The PDK used here is ASAP7 with modified .lib files: the timing, capacitance and power values were changed, while the .lef, .gds and wire RC files are unchanged. All results below are for the modified .lib, and differ from what the original PDK gives.

[config.mk]
export PLATFORM = asap7
export DESIGN_NAME = pcie_us_cq_reg_target
export DESIGN_NICKNAME = d
export VERILOG_FILES = /design/src/rtl/pcie_us_pkg.sv /design/src/rtl/pcie_us_be_decode.sv /design/src/rtl/pcie_us_cq_reg_target.sv
export SDC_FILE = /design/constraint.sdc
export NUM_CORES = 1
export LEC_CHECK = 0
export BUFFER_PORTS_ARGS = -buffer_cell BUFx2_ASAP7_75t_R
export CELL_PAD_IN_SITES_DETAIL_PLACEMENT = 0
export CELL_PAD_IN_SITES_GLOBAL_PLACEMENT = 2
export CORE_AREA = 1 1 25.5 25.7
export CORNER = WC
export DETAILED_ROUTE_END_ITERATION = 12
export DIE_AREA = 0 0 26.5 26.7
export PLACE_DENSITY = 0.71
export SLEW_MARGIN = 10
export SYNTH_ARGS = -nofsm -noshare
export SYNTH_HDL_FRONTEND = slang
export SYNTH_SLANG_ARGS = --single-unit
export TNS_END_PERCENT = 1
export WC_NLDM_LIB_FILES = /design/modified/asap7sc7p5t_AO_RVT_SS_nldm_211120.lib /design/modified/asap7sc7p5t_INVBUF_RVT_SS_nldm_220122.lib /design/modified/asap7sc7p5t_OA_RVT_SS_nldm_211120.lib /design/modified/asap7sc7p5t_SIMPLE_RVT_SS_nldm_211120.lib /design/modified/asap7sc7p5t_SEQ_RVT_SS_nldm_220123.lib
[constraint.sdc]
# times in ps, capacitances in fF
create_clock -name clk -period 530 [get_ports clk]
set_input_delay 79.5 -clock clk [delete_from_list [all_inputs] [get_ports clk]]
set_output_delay 79.5 -clock clk [all_outputs]
set_load 2 [all_outputs]
[src/rtl/pcie_us_pkg.sv]
// Shared UltraScale PCIe CQ/CC definitions: request encodings, completion
// status codes, descriptor bit offsets and width-derived tuser defaults.
package pcie_us_pkg;

  typedef enum logic [2:0] {
    ST_IDLE      = 3'd0,
    ST_WRITE     = 3'd1,
    ST_READ      = 3'd2,
    ST_READ_WAIT = 3'd3,
    ST_CC_SEND   = 3'd4,
    ST_DROP      = 3'd5
  } state_e;

  localparam logic [3:0] REQ_MEM_RD     = 4'b0000;
  localparam logic [3:0] REQ_MEM_WR     = 4'b0001;
  localparam logic [3:0] REQ_IO_RD      = 4'b0010;
  localparam logic [3:0] REQ_IO_WR      = 4'b0011;
  localparam logic [3:0] REQ_FETCH_ADD  = 4'b0100;
  localparam logic [3:0] REQ_SWAP       = 4'b0101;
  localparam logic [3:0] REQ_CAS        = 4'b0110;
  localparam logic [3:0] REQ_MSG        = 4'b1100;
  localparam logic [3:0] REQ_MSG_VENDOR = 4'b1101;

  localparam logic [2:0] CPL_SC = 3'd0;
  localparam logic [2:0] CPL_UR = 3'd1;
  localparam logic [2:0] CPL_CA = 3'd4;

  localparam int unsigned CQ_DWCNT_LSB   = 64;
  localparam int unsigned CQ_REQTYPE_LSB = 75;
  localparam int unsigned CQ_REQID_LSB   = 80;
  localparam int unsigned CQ_TAG_LSB     = 96;
  localparam int unsigned CQ_TC_LSB      = 121;
  localparam int unsigned CQ_ATTR_LSB    = 124;
  localparam int unsigned CQ_DATA_LSB    = 128;

  localparam int unsigned CC_LOWADDR_LSB  = 0;
  localparam int unsigned CC_BYTECNT_LSB  = 16;
  localparam int unsigned CC_DWCNT_LSB    = 32;
  localparam int unsigned CC_STATUS_LSB   = 43;
  localparam int unsigned CC_REQID_LSB    = 48;
  localparam int unsigned CC_TAG_LSB      = 64;
  localparam int unsigned CC_CPLID_LSB    = 72;
  localparam int unsigned CC_CPLID_EN_BIT = 88;
  localparam int unsigned CC_TC_LSB       = 89;
  localparam int unsigned CC_ATTR_LSB     = 92;
  localparam int unsigned CC_DATA_LSB     = 96;

  function automatic int cq_user_width(input int data_width);
    return (data_width < 512) ? 85 : 183;
  endfunction

  function automatic int cc_user_width(input int data_width);
    return (data_width < 512) ? 33 : 81;
  endfunction

endpackage

[src/rtl/pcie_us_be_decode.sv]
// First-DW byte-enable decode: completion byte count and offset of the lowest
// enabled byte (used for the completion lower address).
module pcie_us_be_decode
  import pcie_us_pkg::*;
(
  input  logic [3:0] first_be,
  output logic [2:0] byte_count,
  output logic [1:0] low_offset
);

  always_comb begin
    casez (first_be)
      4'b1??1:                    byte_count = 3'd4;
      4'b01?1, 4'b1?10:           byte_count = 3'd3;
      4'b0011, 4'b0110, 4'b1100:  byte_count = 3'd2;
      default:                    byte_count = 3'd1;
    endcase
  end

  always_comb begin
    if (first_be[0])      low_offset = 2'd0;
    else if (first_be[1]) low_offset = 2'd1;
    else if (first_be[2]) low_offset = 2'd2;
    else if (first_be[3]) low_offset = 2'd3;
    else                  low_offset = 2'd0;
  end

endmodule

[src/rtl/pcie_us_cq_reg_target.sv]
// Single-DWORD register completer: turns 1-DW CQ memory requests into register
// strobes and answers reads (and unsupported non-posted requests) on CC.
module pcie_us_cq_reg_target
  import pcie_us_pkg::*;
#(
  parameter int AXIS_PCIE_DATA_WIDTH    = 256,
  parameter int AXIS_PCIE_KEEP_WIDTH    = AXIS_PCIE_DATA_WIDTH / 32,
  parameter int AXIS_PCIE_CQ_USER_WIDTH = cq_user_width(AXIS_PCIE_DATA_WIDTH),
  parameter int AXIS_PCIE_CC_USER_WIDTH = cc_user_width(AXIS_PCIE_DATA_WIDTH),
  parameter int REG_ADDR_WIDTH          = 16,
  parameter int RD_TIMEOUT              = 255
) (
  input  logic                               clk,
  input  logic                               rst,

  input  logic [AXIS_PCIE_DATA_WIDTH-1:0]    s_axis_cq_tdata,
  input  logic [AXIS_PCIE_KEEP_WIDTH-1:0]    s_axis_cq_tkeep,
  input  logic                               s_axis_cq_tvalid,
  output logic                               s_axis_cq_tready,
  input  logic                               s_axis_cq_tlast,
  input  logic [AXIS_PCIE_CQ_USER_WIDTH-1:0] s_axis_cq_tuser,

  output logic [AXIS_PCIE_DATA_WIDTH-1:0]    m_axis_cc_tdata,
  output logic [AXIS_PCIE_KEEP_WIDTH-1:0]    m_axis_cc_tkeep,
  output logic                               m_axis_cc_tvalid,
  input  logic                               m_axis_cc_tready,
  output logic                               m_axis_cc_tlast,
  output logic [AXIS_PCIE_CC_USER_WIDTH-1:0] m_axis_cc_tuser,

  input  logic [15:0]                        completer_id,

  output logic [REG_ADDR_WIDTH-1:0]          reg_wr_addr,
  output logic [31:0]                        reg_wr_data,
  output logic [3:0]                         reg_wr_strb,
  output logic                               reg_wr_en,
  output logic [REG_ADDR_WIDTH-1:0]          reg_rd_addr,
  output logic                               reg_rd_en,
  input  logic [31:0]                        reg_rd_data,
  input  logic                               reg_rd_ack,

  output logic                               status_error_uncor
);

  if (AXIS_PCIE_DATA_WIDTH != 256 && AXIS_PCIE_DATA_WIDTH != 512) begin : g_bad_width
    $error("pcie_us_cq_reg_target: AXIS_PCIE_DATA_WIDTH must be 256 or 512");
  end

  // Address bits kept must also cover addr[6:2] for the completion lower address.
  localparam int ADDR_KEEP_W = (REG_ADDR_WIDTH > 7) ? REG_ADDR_WIDTH : 7;
  localparam int TMR_W       = ($clog2(RD_TIMEOUT + 1) > 8) ? $clog2(RD_TIMEOUT + 1) : 8;

  state_e                 state_q, state_d;
  logic                   cq_tready_q, cq_tready_d;
  logic [ADDR_KEEP_W-1:2] addr_q, addr_d;
  logic [3:0]             first_be_q, first_be_d;
  logic [15:0]            req_id_q, req_id_d;
  logic [7:0]             tag_q, tag_d;
  logic [2:0]             tc_q, tc_d;
  logic [2:0]             attr_q, attr_d;
  logic [31:0]            data_q, data_d;
  logic                   last_q, last_d;
  logic                   ur_q, ur_d;
  logic                   err_q, err_d;
  logic [TMR_W-1:0]       tmr_q, tmr_d;

  logic [10:0] req_dw_cnt;
  logic [3:0]  req_type;
  logic        req_non_posted;
  logic        cq_hs;
  logic        cc_valid;
  logic [2:0]  be_byte_count;
  logic [1:0]  be_low_offset;
  logic        unused_in;

  assign req_dw_cnt = s_axis_cq_tdata[CQ_DWCNT_LSB +: 11];
  assign req_type   = s_axis_cq_tdata[CQ_REQTYPE_LSB +: 4];
  assign req_non_posted = (req_type == REQ_MEM_RD) || (req_type == REQ_IO_RD) ||
                          (req_type == REQ_IO_WR) || (req_type == REQ_FETCH_ADD) ||
                          (req_type == REQ_SWAP) || (req_type == REQ_CAS);
  assign cq_hs    = s_axis_cq_tvalid && cq_tready_q;
  assign cc_valid = (state_q == ST_CC_SEND);
  assign unused_in = ^{s_axis_cq_tkeep, s_axis_cq_tuser, s_axis_cq_tdata};

  pcie_us_be_decode u_be_decode (
    .first_be   (first_be_q),
    .byte_count (be_byte_count),
    .low_offset (be_low_offset)
  );

  always_comb begin
    state_d    = state_q;
    addr_d     = addr_q;
    first_be_d = first_be_q;
    req_id_d   = req_id_q;
    tag_d      = tag_q;
    tc_d       = tc_q;
    attr_d     = attr_q;
    data_d     = data_q;
    last_d     = last_q;
    ur_d       = ur_q;
    err_d      = 1'b0;
    tmr_d      = tmr_q;

    case (state_q)
      ST_IDLE: begin
        if (cq_hs) begin
          addr_d     = s_axis_cq_tdata[ADDR_KEEP_W-1:2];
          first_be_d = s_axis_cq_tuser[3:0];
          req_id_d   = s_axis_cq_tdata[CQ_REQID_LSB +: 16];
          tag_d      = s_axis_cq_tdata[CQ_TAG_LSB +: 8];
          tc_d       = s_axis_cq_tdata[CQ_TC_LSB +: 3];
          attr_d     = s_axis_cq_tdata[CQ_ATTR_LSB +: 3];
          data_d     = s_axis_cq_tdata[CQ_DATA_LSB +: 32];
          last_d     = s_axis_cq_tlast;
          ur_d       = 1'b0;
          if (req_type == REQ_MEM_WR && req_dw_cnt == 11'd1) begin
            state_d = ST_WRITE;
          end else if (req_type == REQ_MEM_RD && req_dw_cnt == 11'd1) begin
            state_d = ST_READ;
          end else if (req_non_posted) begin
            ur_d    = 1'b1;
            err_d   = 1'b1;
            state_d = ST_CC_SEND;
          end else begin
            err_d   = 1'b1;
            state_d = s_axis_cq_tlast ? ST_IDLE : ST_DROP;
          end
        end
      end
      ST_WRITE: state_d = last_q ? ST_IDLE : ST_DROP;
      ST_READ: begin
        tmr_d = '0;
        if (reg_rd_ack) begin
          data_d  = reg_rd_data;
          state_d = ST_CC_SEND;
        end else begin
          state_d = ST_READ_WAIT;
        end
      end
      ST_READ_WAIT: begin
        // A real ack wins over a timeout landing in the same cycle.
        if (reg_rd_ack) begin
          data_d  = reg_rd_data;
          state_d = ST_CC_SEND;
        end else if (tmr_q == TMR_W'(RD_TIMEOUT)) begin
          data_d  = '1;
          state_d = ST_CC_SEND;
        end else begin
          tmr_d = tmr_q + TMR_W'(1);
        end
      end
      ST_CC_SEND: begin
        if (m_axis_cc_tready) state_d = last_q ? ST_IDLE : ST_DROP;
      end
      ST_DROP: begin
        if (cq_hs && s_axis_cq_tlast) state_d = ST_IDLE;
      end
      default: state_d = ST_IDLE;
    endcase

    cq_tready_d = (state_d == ST_IDLE) || (state_d == ST_DROP);
  end

  always_ff @(posedge clk) begin
    if (rst) begin
      state_q     <= ST_IDLE;
      cq_tready_q <= 1'b0;
      addr_q      <= '0;
      first_be_q  <= '0;
      req_id_q    <= '0;
      tag_q       <= '0;
      tc_q        <= '0;
      attr_q      <= '0;
      data_q      <= '0;
      last_q      <= 1'b0;
      ur_q        <= 1'b0;
      err_q       <= 1'b0;
      tmr_q       <= '0;
    end else begin
      state_q     <= state_d;
      cq_tready_q <= cq_tready_d;
      addr_q      <= addr_d;
      first_be_q  <= first_be_d;
      req_id_q    <= req_id_d;
      tag_q       <= tag_d;
      tc_q        <= tc_d;
      attr_q      <= attr_d;
      data_q      <= data_d;
      last_q      <= last_d;
      ur_q        <= ur_d;
      err_q       <= err_d;
      tmr_q       <= tmr_d;
    end
  end

  always_comb begin
    m_axis_cc_tdata = '0;
    m_axis_cc_tkeep = '0;
    if (cc_valid) begin
      if (ur_q) begin
        m_axis_cc_tdata[CC_BYTECNT_LSB +: 13] = 13'd4;
        m_axis_cc_tdata[CC_STATUS_LSB +: 3]   = CPL_UR;
        m_axis_cc_tkeep[2:0]                  = 3'b111;
      end else begin
        m_axis_cc_tdata[CC_LOWADDR_LSB +: 7]  = {addr_q[6:2], be_low_offset};
        m_axis_cc_tdata[CC_BYTECNT_LSB +: 13] = {10'd0, be_byte_count};
        m_axis_cc_tdata[CC_DWCNT_LSB +: 11]   = 11'd1;
        m_axis_cc_tdata[CC_STATUS_LSB +: 3]   = CPL_SC;
        m_axis_cc_tdata[CC_DATA_LSB +: 32]    = data_q;
        m_axis_cc_tkeep[3:0]                  = 4'b1111;
      end
      m_axis_cc_tdata[CC_REQID_LSB +: 16]  = req_id_q;
      m_axis_cc_tdata[CC_TAG_LSB +: 8]     = tag_q;
      m_axis_cc_tdata[CC_CPLID_LSB +: 16]  = completer_id;
      m_axis_cc_tdata[CC_CPLID_EN_BIT]     = 1'b0;
      m_axis_cc_tdata[CC_TC_LSB +: 3]      = tc_q;
      m_axis_cc_tdata[CC_ATTR_LSB +: 3]    = attr_q;
    end
  end

  assign m_axis_cc_tvalid   = cc_valid;
  assign m_axis_cc_tlast    = cc_valid;
  assign m_axis_cc_tuser    = '0;
  assign s_axis_cq_tready   = cq_tready_q;
  assign reg_wr_en          = (state_q == ST_WRITE);
  assign reg_wr_addr        = {addr_q[REG_ADDR_WIDTH-1:2], 2'b00};
  assign reg_wr_data        = data_q;
  assign reg_wr_strb        = first_be_q;
  assign reg_rd_en          = (state_q == ST_READ);
  assign reg_rd_addr        = {addr_q[REG_ADDR_WIDTH-1:2], 2'b00};
  assign status_error_uncor = err_q;

endmodule

[asap7_excerpts/config.mk]
# Some lines of asap7/config.mk
# The design's config.mk overrides what is set with ?=.
export DONT_USE_CELLS          = *x1p*_ASAP7* *xp*_ASAP7*
export DONT_USE_CELLS          += SDF* ICG*
export IO_PLACER_H             ?= M4
export IO_PLACER_V             ?= M5
export MIN_ROUTING_LAYER       ?= M2
export MIN_CLK_ROUTING_LAYER   ?= M4
export MAX_ROUTING_LAYER       ?= M7
[asap7_excerpts/tech.lef]
# Some lines of asap7/lef/asap7_tech_1x_201209.lef
LAYER M1
  TYPE ROUTING ;
  DIRECTION VERTICAL ;
  PITCH 0.036 ;
  WIDTH 0.018 ;
END M1
LAYER M2
  TYPE ROUTING ;
  DIRECTION HORIZONTAL ;
  WIDTH 0.018 ;
  PITCH 0.045 0.036 ;
END M2
LAYER M3
  TYPE ROUTING ;
  DIRECTION VERTICAL ;
  PITCH 0.036 ;
  WIDTH 0.018 ;
END M3
LAYER M4
  TYPE ROUTING ;
  DIRECTION HORIZONTAL ;
  PITCH 0.048 ;
  WIDTH 0.024 ;
END M4
LAYER M5
  TYPE ROUTING ;
  DIRECTION VERTICAL ;
  PITCH 0.048 ;
  WIDTH 0.024 ;
END M5
LAYER M6
  TYPE ROUTING ;
  DIRECTION HORIZONTAL ;
  PITCH 0.064 ;
  WIDTH 0.032 ;
END M6
LAYER M7
  TYPE ROUTING ;
  DIRECTION VERTICAL ;
  PITCH 0.064 ;
  WIDTH 0.032 ;
  TYPE ROUTING ;
  DIRECTION VERTICAL ;
END M7
# Some lines of asap7/lef/asap7sc7p5t_28_R_1x_220121a.lef
SITE asap7sc7p5t
  CLASS CORE ;
  SIZE 0.054 BY 0.270 ;
END asap7sc7p5t
[asap7_excerpts/setRC.tcl]
# Some lines of asap7/setRC.tcl
# kohm/um and fF/um, for estimates until the routed wires are extracted.
set_layer_rc -layer M2 -resistance 4.62311E-02 -capacitance 1.84542E-01
set_layer_rc -layer M3 -resistance 3.63251E-02 -capacitance 1.53955E-01
set_layer_rc -layer M4 -resistance 2.03083E-02 -capacitance 1.89434E-01
set_layer_rc -layer M5 -resistance 1.93005E-02 -capacitance 1.71593E-01
set_layer_rc -layer M6 -resistance 1.18619E-02 -capacitance 1.76146E-01
set_layer_rc -layer M7 -resistance 1.25311E-02 -capacitance 1.47030E-01
set_wire_rc -signal -resistance 3.23151E-02 -capacitance 1.73323E-01
set_wire_rc -clock -resistance 5.13971E-02 -capacitance 1.44549E-01
[asap7_excerpts/modified/cells.lib]
/* modified .lib: these are not the original PDK's values */
/* Excerpt of the modified library that the flow read. Cells: for some kinds of gate, the type with
   the most instances after synthesis (run 1). It also covers part of the worst setup path after
   layout (run 1). Delay tables are given for some arcs of that path, cut to the rows and columns
   near its slews and loads. The other tables are samples, cut to their first index points. Units
   and nominal conditions, the same in each file, are given once. Other cells, attributes and tables
   are omitted. */
/* /design/modified/asap7sc7p5t_AO_RVT_SS_nldm_211120.lib (modified) */
library (asap7sc7p5t_AO_RVT_SS_nldm_211120) {
  delay_model : table_lookup;
  capacitive_load_unit (1,ff);
  leakage_power_unit : "1pW";
  time_unit : "1ps";
  voltage_unit : "1V";
  nom_voltage : 0.63;
  lu_table_template (delay_template_7x7_x1) {
    variable_1 : input_net_transition;
    variable_2 : total_output_net_capacitance;
  }
  cell (AO221x1_ASAP7_75t_R) {
    area : 0.1458;
    leakage_power () {
      value : 1614.76;
    }
    pin (Y) {
      direction : output;
      function : "(A1 * A2) + (B1 * B2) + (C)";
      max_capacitance : 46.08;
      timing () {
        related_pin : "A1";
        timing_sense : positive_unate;
        timing_type : combinational;
        cell_rise (delay_template_7x7_x1) {
          index_1 ("5, 10");
          index_2 ("0.72, 1.44");
          values ( \
            "46.1514, 53.3897", \
            "47.9562, 55.2105" \
          );
        }
      }
    }
    pin (A1) {
      direction : input;
      capacitance : 0.371582;
    }
    pin (A2) {
      direction : input;
      capacitance : 0.343968;
    }
    pin (B1) {
      direction : input;
      capacitance : 0.411108;
    }
    pin (B2) {
      direction : input;
      capacitance : 0.383402;
    }
    pin (C) {
      direction : input;
      capacitance : 0.380711;
    }
  }
}
/* /design/modified/asap7sc7p5t_INVBUF_RVT_SS_nldm_220122.lib (modified) */
library (asap7sc7p5t_INVBUF_RVT_SS_nldm_211120) {
  lu_table_template (delay_template_7x7_x1) {
    variable_1 : input_net_transition;
    variable_2 : total_output_net_capacitance;
  }
  power_lut_template (power_template_7x7_x1) {
    variable_1 : input_transition_time;
    variable_2 : total_output_net_capacitance;
  }
  cell (BUFx2_ASAP7_75t_R) {
    area : 0.0729;
    leakage_power () {
      value : 2583.68;
    }
    pin (Y) {
      direction : output;
      function : "A";
      max_capacitance : 92.16;
      timing () {
        related_pin : "A";
        timing_sense : positive_unate;
        timing_type : combinational;
        cell_rise (delay_template_7x7_x1) {
          index_1 ("10, 20");
          index_2 ("1.44, 2.88");
          values ( \
            "25.7781, 30.9931", \
            "29.2991, 34.467" \
          );
        }
      }
      internal_power () {
        related_pin : "A";
        rise_power (power_template_7x7_x1) {
          index_1 ("5, 10");
          index_2 ("1.44, 2.88, 5.76");
          values ( \
            "0.0985925, 0.103083, 0.106597", \
            "0.0972295, 0.10157, 0.105121" \
          );
        }
      }
    }
    pin (A) {
      direction : input;
      capacitance : 0.59767;
    }
  }
  cell (BUFx6f_ASAP7_75t_R) {
    area : 0.1458;
    pin (Y) {
      direction : output;
      function : "A";
      max_capacitance : 184.32;
      timing () {
        related_pin : "A";
        timing_sense : positive_unate;
        timing_type : combinational;
        cell_fall (delay_template_7x7_x1) {
          index_1 ("10, 20, 40");
          index_2 ("23.04, 46.08");
          values ( \
            "43.347, 61.992", \
            "46.8766, 65.5438", \
            "53.5783, 72.241" \
          );
        }
      }
    }
    pin (A) {
      direction : input;
      capacitance : 1.3207;
    }
  }
  cell (INVx1_ASAP7_75t_R) {
    area : 0.04374;
    leakage_power () {
      value : 572.798;
    }
    pin (Y) {
      direction : output;
      function : "!A";
      max_capacitance : 46.08;
      timing () {
        related_pin : "A";
        timing_sense : negative_unate;
        timing_type : combinational;
        cell_rise (delay_template_7x7_x1) {
          index_1 ("20, 40, 80");
          index_2 ("0.72, 1.44, 2.88");
          values ( \
            "15.8184, 20.83, 30.4882", \
            "20.9744, 27.8992, 38.382", \
            "27.7991, 37.4416, 51.921" \
          );
        }
      }
    }
    pin (A) {
      direction : input;
      capacitance : 0.648218;
    }
  }
  cell (INVx3_ASAP7_75t_R) {
    area : 0.0729;
    pin (Y) {
      direction : output;
      function : "!A";
      max_capacitance : 92.16;
      timing () {
        related_pin : "A";
        timing_sense : negative_unate;
        timing_type : combinational;
        cell_fall (delay_template_7x7_x1) {
          index_1 ("40, 80");
          index_2 ("5.76, 11.52");
          values ( \
            "27.2742, 37.7944", \
            "37.4542, 51.9294" \
          );
        }
      }
    }
    pin (A) {
      direction : input;
      capacitance : 1.83923;
    }
  }
}
/* /design/modified/asap7sc7p5t_OA_RVT_SS_nldm_211120.lib (modified) */
library (asap7sc7p5t_OA_RVT_SS_nldm_211120) {
  lu_table_template (delay_template_7x7_x1) {
    variable_1 : input_net_transition;
    variable_2 : total_output_net_capacitance;
  }
  power_lut_template (power_template_7x7_x1) {
    variable_1 : input_transition_time;
    variable_2 : total_output_net_capacitance;
  }
  cell (OA211x2_ASAP7_75t_R) {
    area : 0.11664;
    leakage_power () {
      value : 2177.38;
    }
    pin (Y) {
      direction : output;
      function : "(A1 * B * C) + (A2 * B * C)";
      max_capacitance : 92.16;
      timing () {
        related_pin : "A1";
        timing_sense : positive_unate;
        timing_type : combinational;
        cell_rise (delay_template_7x7_x1) {
          index_1 ("5, 10, 20");
          index_2 ("1.44, 2.88");
          values ( \
            "32.9155, 38.5918", \
            "34.1226, 39.785", \
            "36.6989, 42.3779" \
          );
        }
      }
      internal_power () {
        related_pin : "C";
        when : "(!A1 * A2 * B)";
        rise_power (power_template_7x7_x1) {
          index_1 ("5, 10, 20");
          index_2 ("1.44, 2.88");
          values ( \
            "0.125457, 0.128745", \
            "0.124868, 0.128165", \
            "0.123829, 0.127388" \
          );
        }
      }
    }
    pin (A1) {
      direction : input;
      capacitance : 0.407266;
    }
    pin (A2) {
      direction : input;
      capacitance : 0.433263;
    }
    pin (B) {
      direction : input;
      capacitance : 0.328448;
    }
    pin (C) {
      direction : input;
      capacitance : 0.33764;
    }
  }
}
/* /design/modified/asap7sc7p5t_SIMPLE_RVT_SS_nldm_211120.lib (modified) */
library (asap7sc7p5t_SIMPLE_RVT_SS_nldm_211120) {
  lu_table_template (delay_template_7x7_x1) {
    variable_1 : input_net_transition;
    variable_2 : total_output_net_capacitance;
  }
  cell (AND3x1_ASAP7_75t_R) {
    area : 0.08748;
    leakage_power () {
      value : 1914.91;
    }
    pin (Y) {
      direction : output;
      function : "(A * B * C)";
      max_capacitance : 46.08;
      timing () {
        related_pin : "A";
        timing_sense : positive_unate;
        timing_type : combinational;
        cell_rise (delay_template_7x7_x1) {
          index_1 ("5, 10");
          index_2 ("0.72, 1.44");
          values ( \
            "28.4794, 33.6603", \
            "29.5544, 34.7047" \
          );
        }
      }
    }
    pin (A) {
      direction : input;
      capacitance : 0.565128;
    }
    pin (B) {
      direction : input;
      capacitance : 0.526467;
    }
    pin (C) {
      direction : input;
      capacitance : 0.525653;
    }
  }
  cell (NAND2x1_ASAP7_75t_R) {
    area : 0.08748;
    leakage_power () {
      value : 1213.68;
    }
    pin (Y) {
      direction : output;
      function : "(!A) + (!B)";
      max_capacitance : 46.08;
      timing () {
        related_pin : "A";
        timing_sense : negative_unate;
        timing_type : combinational;
        cell_rise (delay_template_7x7_x1) {
          index_1 ("5, 10");
          index_2 ("0.72, 1.44");
          values ( \
            "21.4366, 28.2339", \
            "23.7912, 30.6469" \
          );
        }
      }
    }
    pin (A) {
      direction : input;
      capacitance : 0.971144;
    }
    pin (B) {
      direction : input;
      capacitance : 0.970666;
    }
  }
  cell (NOR2x1_ASAP7_75t_R) {
    area : 0.08748;
    leakage_power () {
      value : 1420.16;
    }
    pin (Y) {
      direction : output;
      function : "(!A * !B)";
      max_capacitance : 46.08;
      timing () {
        related_pin : "A";
        timing_sense : negative_unate;
        timing_type : combinational;
        cell_rise (delay_template_7x7_x1) {
          index_1 ("5, 10");
          index_2 ("0.72, 1.44");
          values ( \
            "12.2713, 16.3634", \
            "13.7076, 17.83" \
          );
        }
      }
    }
    pin (A) {
      direction : input;
      capacitance : 0.82738;
    }
    pin (B) {
      direction : input;
      capacitance : 0.840976;
    }
  }
  cell (OR3x1_ASAP7_75t_R) {
    area : 0.08748;
    leakage_power () {
      value : 1970.85;
    }
    pin (Y) {
      direction : output;
      function : "(A) + (B) + (C)";
      max_capacitance : 46.08;
    }
    pin (A) {
      direction : input;
      capacitance : 0.466802;
    }
    pin (B) {
      direction : input;
      capacitance : 0.434268;
    }
    pin (C) {
      direction : input;
      capacitance : 0.43471;
    }
  }
  cell (OR3x2_ASAP7_75t_R) {
    area : 0.10206;
    pin (Y) {
      direction : output;
      function : "(A) + (B) + (C)";
      max_capacitance : 92.16;
      timing () {
        related_pin : "A";
        timing_sense : positive_unate;
        timing_type : combinational;
        cell_fall (delay_template_7x7_x1) {
          index_1 ("10, 20, 40");
          index_2 ("2.88, 5.76, 11.52");
          values ( \
            "56.6236, 66.4589, 82.6861", \
            "58.6886, 68.5284, 84.749", \
            "63.6941, 73.5255, 89.762" \
          );
        }
      }
    }
    pin (A) {
      direction : input;
      capacitance : 0.467279;
    }
    pin (B) {
      direction : input;
      capacitance : 0.432446;
    }
    pin (C) {
      direction : input;
      capacitance : 0.457552;
    }
  }
  cell (OR4x1_ASAP7_75t_R) {
    area : 0.10206;
    pin (Y) {
      direction : output;
      function : "(A) + (B) + (C) + (D)";
      max_capacitance : 46.08;
      timing () {
        related_pin : "B";
        timing_sense : positive_unate;
        timing_type : combinational;
        cell_fall (delay_template_7x7_x1) {
          index_1 ("40, 80, 160");
          index_2 ("0.72, 1.44, 2.88");
          values ( \
            "58.4389, 64.5616, 74.3711", \
            "66.0134, 72.2808, 82.1936", \
            "77.1463, 83.5632, 93.8974" \
          );
        }
      }
    }
    pin (A) {
      direction : input;
      capacitance : 0.47089;
    }
    pin (B) {
      direction : input;
      capacitance : 0.433398;
    }
    pin (C) {
      direction : input;
      capacitance : 0.429975;
    }
    pin (D) {
      direction : input;
      capacitance : 0.446204;
    }
  }
  cell (TIELOx1_ASAP7_75t_R) {
    area : 0.04374;
    leakage_power () {
      value : 1.53731;
    }
    pin (L) {
      direction : output;
      function : "0";
    }
  }
  cell (XNOR2x1_ASAP7_75t_R) {
    area : 0.17496;
    leakage_power () {
      value : 4320.72;
    }
    pin (Y) {
      direction : output;
      function : "(A * B) + (!A * !B)";
      max_capacitance : 46.08;
      timing () {
        related_pin : "A";
        timing_sense : positive_unate;
        timing_type : combinational;
        when : "B";
        cell_rise (delay_template_7x7_x1) {
          index_1 ("5, 10");
          index_2 ("0.72, 1.44, 2.88");
          values ( \
            "36.1935, 40.5545, 47.7026", \
            "38.0333, 42.2931, 49.7029" \
          );
        }
      }
    }
    pin (A) {
      direction : input;
      capacitance : 1.67172;
    }
    pin (B) {
      direction : input;
      capacitance : 1.6823;
    }
  }
}
/* /design/modified/asap7sc7p5t_SEQ_RVT_SS_nldm_220123.lib (modified) */
library (asap7sc7p5t_SEQ_RVT_SS_nldm_220123) {
  lu_table_template (delay_template_7x7) {
    variable_1 : input_net_transition;
    variable_2 : total_output_net_capacitance;
  }
  power_lut_template (passive_power_template_7x1) {
    variable_1 : input_transition_time;
  }
  cell (DFFHQNx1_ASAP7_75t_R) {
    area : 0.2916;
    leakage_power () {
      value : 4407.54;
    }
    pin (QN) {
      direction : output;
      function : "IQN";
      max_capacitance : 46.08;
      timing () {
        related_pin : "CLK";
        timing_sense : non_unate;
        timing_type : rising_edge;
        cell_rise (delay_template_7x7) {
          index_1 ("20, 40, 80");
          index_2 ("1.44, 2.88, 5.76");
          values ( \
            "61.5088, 70.8938, 86.7308", \
            "66.6075, 75.9922, 91.8263", \
            "74.3773, 83.7645, 99.6" \
          );
        }
      }
    }
    pin (CLK) {
      direction : input;
      capacitance : 0.410907;
      internal_power () {
        when : "(!D * !QN)";
        fall_power (passive_power_template_7x1) {
          index_1 ("5, 10");
          values ( \
            "0.279807, 0.278503" \
          );
        }
      }
    }
    pin (D) {
      direction : input;
      capacitance : 0.482748;
    }
    ff (IQN,IQNN) {
      clocked_on : "CLK";
      next_state : "!D";
    }
  }
}
Results with the modified .lib:
* Word-level counts from Yosys, hierarchy flattened *
Index checks and enable logic that the tools add are counted.

operators by class
  mux-type cells = 41
  bitwise gates (word level) = 2
  $add $sub $neg = 1
  reductions and logical operators = 21
  equal/unequal tests = 25

operator list
  operator             number
  $mux 32              6
  $pmux 32 s3          1
  $mux 47              1
  $mux 3               13
  $pmux 3 s6           1
  $eq 4x3->1 const B   4
  $mux 8               2
  $pmux 8 s2           1
  $mux 7               2
  $eq 3x3->1 const B   4
  $eq 4x2->1 const B   3
  $mux 12              1
  $eq 11x1->1 const B  1
  $eq 3x2->1 const B   3
  $pmux 3 s3           1
  $add 8x1->8 const B  1
  $eq 8x8->1 const B   1
  $mux 2               4
  $mux 1               7
  $logic_not 3->1      2
  $logic_or 1x1->1     6
  $ne 2x2->1 const B   3
  $eq 4x1->1 const B   1
  $eq 4x4->1 const B   1
  16 further kinds     20

storage, ports and cells
  bits in registers = 95
  word-level logic and storage cells = 103

* Longest topological paths before layout *
Gate-level depths: netlist (run 1).

  depth in word-level cells = 13
  depth in mapped cells = 9

* Hierarchy *
A second synthesis (run 1) with hierarchy kept.

second synthesis, totals
  cells, all modules = 945
  area total of the unflattened synthesis = 99.931 µm²

modules (own cells, without submodules)
  module                 cells each  sequential area each (µm²)  instances  area each (µm²)
  pcie_us_cq_reg_target  931         27.702                      1          98.502
  pcie_us_be_decode      14          0.000                       1          1.429

* Worst setup path before layout (run 1) *
OpenSTA, ideal clock, no wires.

  path type = register to output
  start = register state_q[1]
  end = output m_axis_cc_tkeep[0]
  setup slack = 101.7 ps
  arrival time = 348.8 ps
  required time = 450.5 ps
  stages on the path, launching flop included = 7
  path buffers = 3
  path through = DFFHQNx1 INVx2 OR3x2 INVx2 BUFx2 BUFx2 BUFx2

between the ends
  cells in the longest elaborated chain, start to end = 2

RTL lines
  element                 RTL line                      RTL
  start, declared         pcie_us_cq_reg_target.sv:52   state_e state_q, state_d;
  start signal, assigned  pcie_us_cq_reg_target.sv:180  state_q <= state_d;
  $eq 3x3->1              pcie_us_cq_reg_target.sv:81   assign cc_valid = (state_q == ST_CC_SEND);
  via m_axis_cc_tlast     pcie_us_cq_reg_target.sv:27   output logic m_axis_cc_tlast,
  $mux 4                  pcie_us_cq_reg_target.sv:199  if (cc_valid) begin
  end, declared           pcie_us_cq_reg_target.sv:24   output logic [AXIS_PCIE_KEEP_WIDTH-1:0] m_axis_cc_tkeep,

The timed path passes the listed nets, and every way through them passes these cells.

* Worst setup path after layout (run 1) *
  start = register state_q[0]
  end = output m_axis_cc_tdata[17]

between the ends
  cells in the longest elaborated chain, start to end = 2

RTL lines
  element        RTL line                      RTL
  $eq 3x3->1     pcie_us_cq_reg_target.sv:81
  $mux 3         pcie_us_cq_reg_target.sv:199
  end, declared  pcie_us_cq_reg_target.sv:23   output logic [AXIS_PCIE_DATA_WIDTH-1:0] m_axis_cc_tdata,

Every way passes these cells.

* The excerpt's cells in the synthesized netlist (run 1) *
cells by type
  library cell                   number  area of all instances (µm²)
  BUFx2                          315     22.964
  DFFHQNx1                       95      27.702
  INVx1                          70      3.062
  OA211x2                        53      6.182
  AND3x1                         46      4.024
  OR3x1                          42      3.674
  NOR2x1                         39      3.412
  NAND2x1                        38      3.324
  AO221x1                        32      4.666
  OR4x1                          8       0.816
  XNOR2x1                        2       0.350
  BUFx6f                         1       0.146
  OR3x2                          1       0.102
  INVx3                          1       0.073
  TIELOx1                        1       0.044
  types not in the excerpt (18)  153     14.172
  all cells                      897     94.712

* Cell delays on the worst setup path of the routed design (run 1) *
With extracted wires. A load is pins plus wire; the timer also models wire resistance, so a delay can differ from the table's value at that load.

start of the path
  path type = register to output
  clock arrival at the launching flip-flop = 81.8 ps

arcs
  library cell  pins     transitions  input wire delay (ps)  slew at the input (ps)  output load (fF)  arc delay (ps)  arrival at the output (ps)
  DFFHQNx1      CLK->QN  rise->rise   0.0                    26.1                    2.68              71.0            152.9
  INVx3         A->Y     rise->fall   0.3                    42.5                    6.26              28.7            181.8
  OR3x2         A->Y     fall->fall   0.6                    31.9                    3.78              64.7            247.1
  BUFx6f        A->Y     fall->fall   0.1                    35.3                    34.82             55.3            302.5
  OR4x1         B->Y     fall->fall   3.5                    73.8                    0.78              65.3            371.3
  INVx1         A->Y     fall->rise   0.1                    23.0                    0.63              15.9            387.3
  BUFx2         A->Y     rise->rise   0.0                    17.1                    2.87              33.2            420.6

end of the path
  arrival time = 421.0 ps
  required time = 450.5 ps
  setup slack = 29.5 ps

Results with the modified .lib:
==> results.cfg, run 1 <==
[cells_and_area]
antenna-diode-count = 0
layoutNonFillerInstCount = 1307
postLayoutCellArea_um2 = 112
filler_cell_count = 2606
most_frequent_cells_in_the_layout = BUFx2 (318), TIELOx1 (207), DFFHQNx1 (95), INVx1 (68), OA211x2 (53)
multi_input_area_um2 = 37.9
regArea_um2 = 27.7
areaGrowthSynthToFinish_pct = 18.7
layout_commonest_cell = BUFx2
nNetsFinal = 1523
final_layout_size_suffix_gt1_share_pct = 43.8

[logic_synthesis]
synthesized_area_per_cell_um2 = 0.106
synth-seq-area-share_pct = 29.2
synth.lib_cells_used.distinct = 33
cell_count_after_synthesis = 897
yosysWarningCount = 1
mappedNetlistArea_um2 = 94.7
postSynthRegisterBits = 95

[placement]
dpl-instance-area_um2 = 110
total_placed_cells_including_tap_cells = 1287
dp_hpwl_mm = 2.41
portBuffers = 312
gp_congestion = 0.540

[clock_tree]
clkSinkCount = 95
clock_tree.htree_level_count = 3
cts_inserted_buffers = 9
cts_hold_repair.buffers = 0
clk_pin_slew_ps = 32
cts_root_buf = BUFx8
insertion_delay_ps = 83
cts_tree = done
clock_path_buffers = 2

[sta]
max_slew.worst_pin.slew_ps = 250
slew_violations = 0
rsz0062_at_grt = no
post-route-min-period_ps = 501
finalHoldWorstSlack_ps = 39.3
fin_worst_skew_ps = 4.49
finalSetupViolations = 0
tns_ps = 0
relSlewSlack_pct = 21.8
hold_violations = 0
fmaxAchievable_mhz = 2000
finalCritPeriodShare_pct = 94.4

[flow_run]
drv.max_cap_violation_count = 0

[floorplan]
fp-row-count = 91
design.portCount = 774
fp.dieArea_um2 = 708
die-height_um = 26.7
core_area_um2 = 601
die_width_um = 26.5
initial_utilization_pct = 15.8

[power]
comb_power_share_pct = 48.6
power.net_switching_uw = 242
internal-power_uw = 276
clockPowerShare_pct = 19.7
vdd.ir_drop.worst_mv = 1.14
cellLeakagePower_nw = 1800
post-layout-total-power_uw = 520
power-per-cell-area_nw_per_um2 = 4630
sw_frac_of_total_pct = 46.6
sequentialPowerShare_pct = 31.8

[grt]
globalRoutem4Util_pct = 3.56
pin_count_of_the_biggest_net_entering_global_routing = 54
groute.usage.overall_pct = 4.97
m3_usage_pct = 7.78
grt_remaining_overflow = 0
first_global_vias = 7596
grt_first_pass_wirelength_mm = 4.30
top_usage_layer_grt = M2
m2_use_gr_pct = 10.4

[drt]
routedWlPerCell_um = 2.33
first_iter_violations = 131
drc_errors_left = 0
routed-via-count = 7602
wl_mm = 3.05
route.detailed.vias_per_inst = 5.82
routedLengthm2_mm = 1.16
drt_first_pass_iters = 4
routed_length_on_m4_um = 440
drt.antenna.violating_nets = 0
m3RoutedLength_mm = 1.12

[critical_path]
critical_path_class = reg2out
crit_family = buffers and inverters
setup.worst_path.start_class = flip-flop
worst_path_largest_cell_delay_ps = 71
crit_path_cell_trace = INVx3, OR3x2, BUFx6f, OR4x1, INVx1, BUFx2
setup.worst_path.end_class = output port
critical_path_buf_inv_count = 4
arrival_time_of_the_worst_setup_path_ps = 421
timing.critical_path.fanout_max = 31
critical_path_required_ps = 451
cpMaxStageDelayCell = DFFHQNx1

[run_status]
status = completed

[worst_hold_path]
class_of_the_tightest_hold_or_removal_check = in2reg
==> cells by family after synthesis <==
family | after synthesis | share of synthesized area (%)
AOI/OAI and AO/OA | 142 | 18.3
xor gates and xnor gates | 3 | 0.539
buffers and inverters | 430 | 30.7
DFF | 95 | 29.2
other | 1 | 0.0462
and+or+nand+nor | 226 | 21.2
==> power by group through the flow <==
stage               Combinational [mW]  Clock (mW)  Sequential, mW
floorplan                        0.216           0           0.166
global placement                 0.253           0           0.170
detailed placement               0.253           0           0.170
CTS                              0.256       0.108           0.166
global route                     0.271       0.112           0.168
finish                           0.253       0.102           0.165
==> worst reg2reg max path, stage delays in order (launching register included) <==
cell	delay, ps
DFFHQNx1	89
INVx2	65
OR3x1	139
BUFx3	87
NAND2x1	24
OA211x2	48
==> flip-flops by register name (all words and copies together), names as in the netlist <==
name                count
reg_wr_data            32
tc_q                    3
attr_q                  3
status_error_uncor      1
tmr_q                   8
reg_wr_strb             4
tag_q                   8
s_axis_cq_tready        1
req_id_q               16
state_q                 3
addr_q                 14
ur_q                    1
last_q                  1
==> synth_stat cells <==
cell type | number | area (µm²)
INVx3 | 1 | 0.0729
OR4x1 | 8 | 0.816
AND3x2 | 1 | 0.102
OR3x1 | 42 | 3.67
AND3x1 | 46 | 4.02
INVx1 | 70 | 3.06
AOI22x1 | 1 | 0.146
OR5x1 | 2 | 0.233
AO21x1 | 8 | 0.700
NOR2x1 | 39 | 3.41
BUFx6f | 1 | 0.146
BUFx3 | 11 | 0.962
DFFHQNx1 | 95 | 27.7
BUFx2 | 315 | 23.0
AO221x1 | 32 | 4.67
OR2x2 | 21 | 1.84
OA21x2 | 4 | 0.408
AO22x1 | 1 | 0.131
XOR2x2 | 1 | 0.160
AO22x2 | 1 | 0.146
XNOR2x1 | 2 | 0.350
TIELOx1 | 1 | 0.0437
OAI21x1 | 34 | 3.97
AND2x2 | 25 | 2.19
AO221x2 | 1 | 0.160
OA211x2 | 53 | 6.18
OR4x2 | 1 | 0.117
AOI21x1 | 6 | 0.700
OR3x2 | 1 | 0.102
INVx2 | 32 | 1.87
AO32x1 | 1 | 0.117
AND5x1 | 2 | 0.233
NAND2x1 | 38 | 3.32
==> metal layers <==
layer | vias up | share of wire, %
M1 | 2884 | -
M2 | 3736 | 38
M3 | 696 | 37
M4 | 286 | 14
M5 | 0 | 11
M6 | 0 | 0
M7 | - | 0
==> per-stage QoR <==
stage	setup WS (ps)	utilization, %
after global routing	4.81	18.7
after detailed placement	62.4	18.2
after global placement	59.6	18.2
after floorplan	102	-
final	29.5	18.7
after CTS	17.7	18.6
==> area by class of cell <==
type,instances,share of cell area [%]
Clock inverter,7,0.532
Multi-Input combinational cell,371,33.7
Timing Repair Buffer,333,22.5
Sequential cell,95,24.6
Tie cell,207,8.05
Clock buffer,9,1.40
Inverter,103,4.50
Tap cell,182,4.72
==> path summary, 6_finish.rpt <==
check                           slack (ps)           startpoint                  end  cells after the start
worst max-delay path                    29           state_q[0]  m_axis_cc_tdata[17]                      6
worst min-delay path                    39  s_axis_cq_tdata[81]          req_id_q[1]                      2
worst max register to register          78           state_q[2]             tag_q[3]                      5
worst min register to register          64             tmr_q[7]             tmr_q[7]                      1
==> repair_timing <==
action                     in CTS  in global routing
setup endpoints to repair      48                 17
resized for setup               4                  1
hold endpoints to repair        0                  0
pin swaps                       0                  0
setup buffers                   1                  1
(Power assumes the default switching activity.)
==> run 2: changes to the inputs <==
--- a/config.mk
+++ b/config.mk
@@ -6,13 +6,11 @@
 export NUM_CORES = 1
 export LEC_CHECK = 0
 export BUFFER_PORTS_ARGS = -buffer_cell BUFx2_ASAP7_75t_R
-export CELL_PAD_IN_SITES_DETAIL_PLACEMENT = 0
-export CELL_PAD_IN_SITES_GLOBAL_PLACEMENT = 2
-export CORE_AREA = 1 1 25.5 25.7
+export CORE_AREA = 1 1 25.7 25.9
 export CORNER = WC
 export DETAILED_ROUTE_END_ITERATION = 12
-export DIE_AREA = 0 0 26.5 26.7
-export PLACE_DENSITY = 0.71
+export DIE_AREA = 0 0 26.7 26.9
+export PLACE_DENSITY = 0.4
 export SLEW_MARGIN = 10
 export SYNTH_ARGS = -nofsm -noshare
 export SYNTH_HDL_FRONTEND = slang
Results with the modified .lib:
==> results.cfg, run 2 (same netlist as run 1, synthesis figures left out) <==
[sta]
relSlewSlack_pct = 27.3
tns_ps = 0
slew_violations = 0
rsz0062_at_grt = no
post-route-min-period_ps = 502
fmaxAchievable_mhz = 1990
hold_violations = 0
fin_worst_skew_ps = 5.22
finalHoldWorstSlack_ps = 38.8
worst_slack_ps = 27.6
finalSetupViolations = 0
finalCritPeriodShare_pct = 94.8
max_slew.worst_pin.slew_ps = 233

[floorplan]
die-height_um = 26.9
design.portCount = 774
fp.dieArea_um2 = 718
die_width_um = 26.7
initial_utilization_pct = 15.7
fp-row-count = 91
core_area_um2 = 605

[cells_and_area]
filler_cell_count = 2703
most_frequent_cells_in_the_layout = BUFx2 (323), TIELOx1 (207), DFFHQNx1 (95), INVx1 (68), OA211x2 (53)
multi_input_area_um2 = 37.9
layout_commonest_cell = BUFx2
postLayoutCellArea_um2 = 112
largest_register_ff_count = 32
layoutNonFillerInstCount = 1306
nNetsFinal = 1522
antenna-diode-count = 0
areaGrowthSynthToFinish_pct = 18.5
regArea_um2 = 27.7
final_layout_size_suffix_gt1_share_pct = 43.8

[placement]
total_placed_cells_including_tap_cells = 1285
gp_congestion = 0.545
placement.setup.worst_slack_ps = 54.9
dp_hpwl_mm = 2.52
portBuffers = 312
dpl-instance-area_um2 = 109

[critical_path]
worst_path_largest_cell_delay_ps = 85
cp-startpoint = state_q[0]
arrival_time_of_the_worst_setup_path_ps = 423
critical_path_required_ps = 451
timing.critical_path.fanout_max = 31
critical_path_class = reg2out
cpMaxStageDelayCell = DFFHQNx1
crit_path_cell_trace = INVx3, OR3x2, BUFx12f, OR4x1, INVx1, BUFx2
setup.worst_path.end_class = output port
ff2ff_path_depth = 7
setup.worst_path.start_class = flip-flop
worstReg2RegStart = state_q[0]

[drt]
first_iter_violations = 90
routed-via-count = 7628
routedWlPerCell_um = 2.46
drt_first_pass_iters = 4
drt.antenna.violating_nets = 0
route.detailed.vias_per_inst = 5.84
drc_errors_left = 0
wl_mm = 3.21

[grt]
first_global_vias = 7422
grt_first_pass_wirelength_mm = 4.41
grt_remaining_overflow = 0
m3_usage_pct = 8.36
m2_use_gr_pct = 10.2
groute.usage.overall_pct = 5.12
pin_count_of_the_biggest_net_entering_global_routing = 81
top_usage_layer_grt = M2
globalRoutem4Util_pct = 3.85

[clock_tree]
clk_pin_slew_ps = 32
cts_root_buf = BUFx8
clock_path_buffers = 2
clock_tree.htree_level_count = 3
cts_hold_repair.buffers = 0
cts_tree = done
clkSinkCount = 95
insertion_delay_ps = 84
cts_inserted_buffers = 9

[power]
vdd.ir_drop.worst_mv = 1.18
cellLeakagePower_nw = 1790
power-per-cell-area_nw_per_um2 = 4670

[worst_hold_path]
hp-start = s_axis_cq_tdata[124]
hold_depth = 2
class_of_the_tightest_hold_or_removal_check = in2reg

[flow_run]
drv.max_cap_violation_count = 0

[run_status]
status = completed
## run 2: cell count changes in the layout (fill, tap and decap cells not counted)
cell | before | now
INVx4 | 3 | 1
BUFx3 | 5 | 3
BUFx4f | 0 | 1
BUFx2 | 318 | 323
INVx3 | 3 | 2
BUFx6f | 8 | 2
INVx5 | 1 | 4
CKINVDCx5p33 | 0 | 1
## run 2: repair_timing
| action | 4_1_cts | 5_1_grt |
|---|---|---|
| setup buffers | 0 | 4 |
| gates resized for setup | 7 | 6 |
| endpoints found under the setup margin | 40 | 35 |
| gates cloned | 0 | 1 |
| endpoints found under the hold margin | 0 | 0 |
| pin swaps | 0 | 1 |
## run 2: worst max-delay path, delay by kind of cell, from the launching register on
family	cells	cell delay (ps)
and+or+nand+nor	2	134
DFF	1	85
buffers and inverters	4	116
## run 2: report_power, final
part	switching (mW)	internal, mW
clock network	0.0684	0.0382
registers	0.0220	0.143
logic	0.156	0.0949
total	0.246	0.276
## run 2: worst paths after layout
path,to,slack (ps)
worst min-delay path,attr_q[0],39
worst max register to register,reg_wr_strb[2],44
worst min register to register,tmr_q[7],64
worst max-delay path,m_axis_cc_tdata[17],28
## run 2: per-layer routing
layer	part of all wire, %	routed length, µm	up-vias
M6	0	0	0
M5	9.5	305	2
M7	0	0	-
M4	15	492	293
M2	36	1170	3778
M1	-	-	2883
M3	39	1240	672
## run 2: stage by stage
stage,utilization (%),total power [mW]
2_1_floorplan,-,0.382
3_3_place_gp,18.0,0.419
3_5_place_dp,18.0,0.419
4_1_cts,18.5,0.530
5_1_grt,18.6,0.557
6_report,18.6,0.524
## run 2: area by class of cell
type | count | area share, %
clock inverters | 7 | 0.766
flip-flops and latches | 95 | 24.7
tie cells | 207 | 8.07
inverters | 103 | 4.53
repair inverters | 1 | 0.0779
repair buffers | 331 | 22.0
multi-input cells | 371 | 33.8
well taps | 182 | 4.73
clock buffers | 9 | 1.40
==> run 3: changes to the inputs <==
--- a/config.mk
+++ b/config.mk
@@ -6,14 +6,16 @@
 export NUM_CORES = 1
 export LEC_CHECK = 0
 export BUFFER_PORTS_ARGS = -buffer_cell BUFx2_ASAP7_75t_R
-export CORE_AREA = 1 1 25.7 25.9
+export CORE_AREA = 1 1 25.4 25.6
 export CORNER = WC
 export DETAILED_ROUTE_END_ITERATION = 12
-export DIE_AREA = 0 0 26.7 26.9
-export PLACE_DENSITY = 0.4
+export DIE_AREA = 0 0 26.4 26.6
+export PLACE_DENSITY = 0.42
 export SLEW_MARGIN = 10
 export SYNTH_ARGS = -nofsm -noshare
 export SYNTH_HDL_FRONTEND = slang
+export SYNTH_HIERARCHICAL = 1
+export SYNTH_MINIMUM_KEEP_SIZE = 0
 export SYNTH_SLANG_ARGS = --single-unit
 export TNS_END_PERCENT = 1
 export WC_NLDM_LIB_FILES = /design/modified/asap7sc7p5t_AO_RVT_SS_nldm_211120.lib /design/modified/asap7sc7p5t_INVBUF_RVT_SS_nldm_220122.lib /design/modified/asap7sc7p5t_OA_RVT_SS_nldm_211120.lib /design/modified/asap7sc7p5t_SIMPLE_RVT_SS_nldm_211120.lib /design/modified/asap7sc7p5t_SEQ_RVT_SS_nldm_220123.lib
Results with the modified .lib:
==> results.cfg, run 3 <==
[run_status]
status = completed

[clock_tree]
cts_inserted_buffers = 9
cts_root_buf = BUFx8
clock_tree.htree_level_count = 3
clk_pin_slew_ps = 31
cts_hold_repair.buffers = 0
insertion_delay_ps = 85
clock_path_buffers = 2
cts_tree = done
clkSinkCount = 95

[cells_and_area]
layoutNonFillerInstCount = 1320
areaGrowthSynthToFinish_pct = 13.1
finish.utilization_pct = 19.1
layout_commonest_cell = BUFx2
antenna-diode-count = 0
largest_register_ff_count = 32
final_layout_size_suffix_gt1_share_pct = 45.8
postLayoutCellArea_um2 = 113
most_frequent_cells_in_the_layout = BUFx2 (319), TIELOx1 (207), DFFHQNx1 (94), OA211x2 (83), INVx1 (72)
nNetsFinal = 1538

[critical_path]
ff2ff_path_depth = 7
worstReg2RegStart = state_q[1]
setup.reg_to_reg.worst_slack_ps = 38
cpMaxStageDelayCell = DFFHQNx1
arrival_time_of_the_worst_setup_path_ps = 424
cp-startpoint = state_q[1]
timing.critical_path.fanout_max = 5
critical_path_required_ps = 451
critical-path-top-cell-by-count = BUFx2
setup.worst_path.end_class = output port
crit_path_cell_trace = INVx2, OR3x1, INVx3, BUFx2, NAND2x1, INVx1, BUFx2
endpoint = m_axis_cc_tkeep[3]
worst_path_largest_cell_delay_ps = 80
setup.worst_path.start_class = flip-flop
critical_path_class = reg2out
r2r-end = reg_wr_data[19]

[flow_run]
drv.max_cap_violation_count = 0

[floorplan]
fp.dieArea_um2 = 702
initial_utilization_pct = 16.9
core_area_um2 = 592
design.portCount = 774
die-height_um = 26.6
die_width_um = 26.4
fp-row-count = 90

[drt]
route.detailed.vias_per_inst = 5.83
wl_mm = 3.20
drt_first_pass_iters = 3
drc_errors_left = 0
first_iter_violations = 112
routedWlPerCell_um = 2.43
routed-via-count = 7691
drt.antenna.violating_nets = 0

[logic_synthesis]
synth_xor_area_share_pct = 0.336
area_fraction_of_the_dominant_cell_type_after_synthesis_pct = 27.7
synth.top_cells.by_area = DFFHQNx1 (28%), BUFx2 (24%), OA211x2 (9.7%)
yosysWarningCount = 33
async_flop_share_pct = 0
dominant_combinational_cell_family_by_area_after_synthesis = buffers and inverters
mappedNetlistArea_um2 = 99.9
postSynthRegisterBits = 95
synth.largest_area_cell = DFFHQNx1
synth-seq-area-share_pct = 27.7
synthesized_area_per_cell_um2 = 0.106
netlist_top_cells_count = BUFx2 (323), DFFHQNx1 (95), OA211x2 (83)
postSynth.topFlopCell = DFFHQNx1
synth_simple_gate_area_share_pct = 23.4
synth.lib_cells_used.distinct = 31
cell_count_after_synthesis = 945
count_leader_synth = BUFx2
post_synth_fa_ha_maj_area_fraction_pct = 0
synth_compound_area_share_pct = 16.5

[placement]
total_placed_cells_including_tap_cells = 1300
portBuffers = 312
dpl-instance-area_um2 = 110
gp_congestion = 0.541
placement.setup.worst_slack_ps = 30.7
dp_hpwl_mm = 2.56

[sta]
worst_slack_ps = 26.0
fmaxAchievable_mhz = 1980
post-route-min-period_ps = 504
hold_violations = 0
finalCritPeriodShare_pct = 95.1
relSlewSlack_pct = 22.2
slew_violations = 0
rsz0062_at_grt = yes
finalSetupViolations = 0
fin_worst_skew_ps = 6.91
max_slew.worst_pin.slew_ps = 249

[grt]
grt_remaining_overflow = 0
groute.usage.overall_pct = 5.22
grt_first_pass_wirelength_mm = 4.43
pin_count_of_the_biggest_net_entering_global_routing = 81
first_global_vias = 7503

[power]
power-per-cell-area_nw_per_um2 = 5100
cellLeakagePower_nw = 1830
vdd.ir_drop.worst_mv = 1.04
post-layout-total-power_uw = 576

[worst_hold_path]
class_of_the_tightest_hold_or_removal_check = in2reg
run 3: routing by layer:
layer | wire length (µm) | up-vias | track usage, % | share of wire, %
M5 | 299 | 0 | 3.02 | 9.3
M4 | 398 | 297 | 3.30 | 12
M7 | 0 | - | 0 | 0
M3 | 1230 | 667 | 8.55 | 38
M2 | 1270 | 3781 | 11.2 | 40
M1 | - | 2946 | - | -
M6 | 0 | 0 | 0 | 0
run 3: stage by stage:
step	hold WS (ps)	setup TNS, ps
after floorplan	78.6	0
after global placement	84.2	0
after detailed placement	85.6	0
after CTS	32.4	0
after global routing	29.6	-12.0
final	40.3	0
run 3: what timing repair did:
action / 4_1_cts / 5_1_grt
gates resized for setup: 5 / 4
pin swaps: 1 / 3
setup buffers: 0 / 3
cloned: 0 / 1
endpoints found under the setup margin: 80 / 54
endpoints found under the hold margin: 0 / 0
run 3: critical path: cells and delay by family, from the launching register on:
kind	cells	cell delay [ps]
buffers and inverters	5	175
and+or+nand+nor	2	84
DFF	1	80
run 3: power breakdown:
group / internal [mW] / switching [mW]
registers: 0.149 / 0.0227
clock network: 0.0384 / 0.0672
logic: 0.125 / 0.172
total: 0.312 / 0.262
run 3: cell type report:
type,count,area [µm²]
Tie cell,207,9.05
Timing Repair Buffer,330,24.8
Inverter,78,3.53
Tap cell,180,5.25
Sequential cell,95,27.7
Fill cell,2567,479
Multi-Input combinational cell,414,40.2
Clock buffer,9,1.57
Clock inverter,7,0.875
run 3: cell families after synthesis:
| logic type | Yosys count |
|---|---|
| buffers and inverters | 435 |
| other | 1 |
| DFF | 95 |
| and+or+nand+nor | 262 |
| AOI/OAI and AO/OA | 150 |
| xor gates and xnor gates | 2 |
run 3: worst min-delay path by stage:
stage | slack, ps | start | to | depth (start not counted)
6_report | 40 | s_axis_cq_tdata[81] | req_id_q[1] | 2
2_1_floorplan | 79 | last_q | last_q | 1
5_1_grt | 30 | s_axis_cq_tdata[88] | req_id_q[8] | 2
3_5_place_dp | 86 | last_q | last_q | 1
3_3_place_gp | 84 | last_q | last_q | 1
4_1_cts | 32 | s_axis_cq_tdata[81] | req_id_q[1] | 2
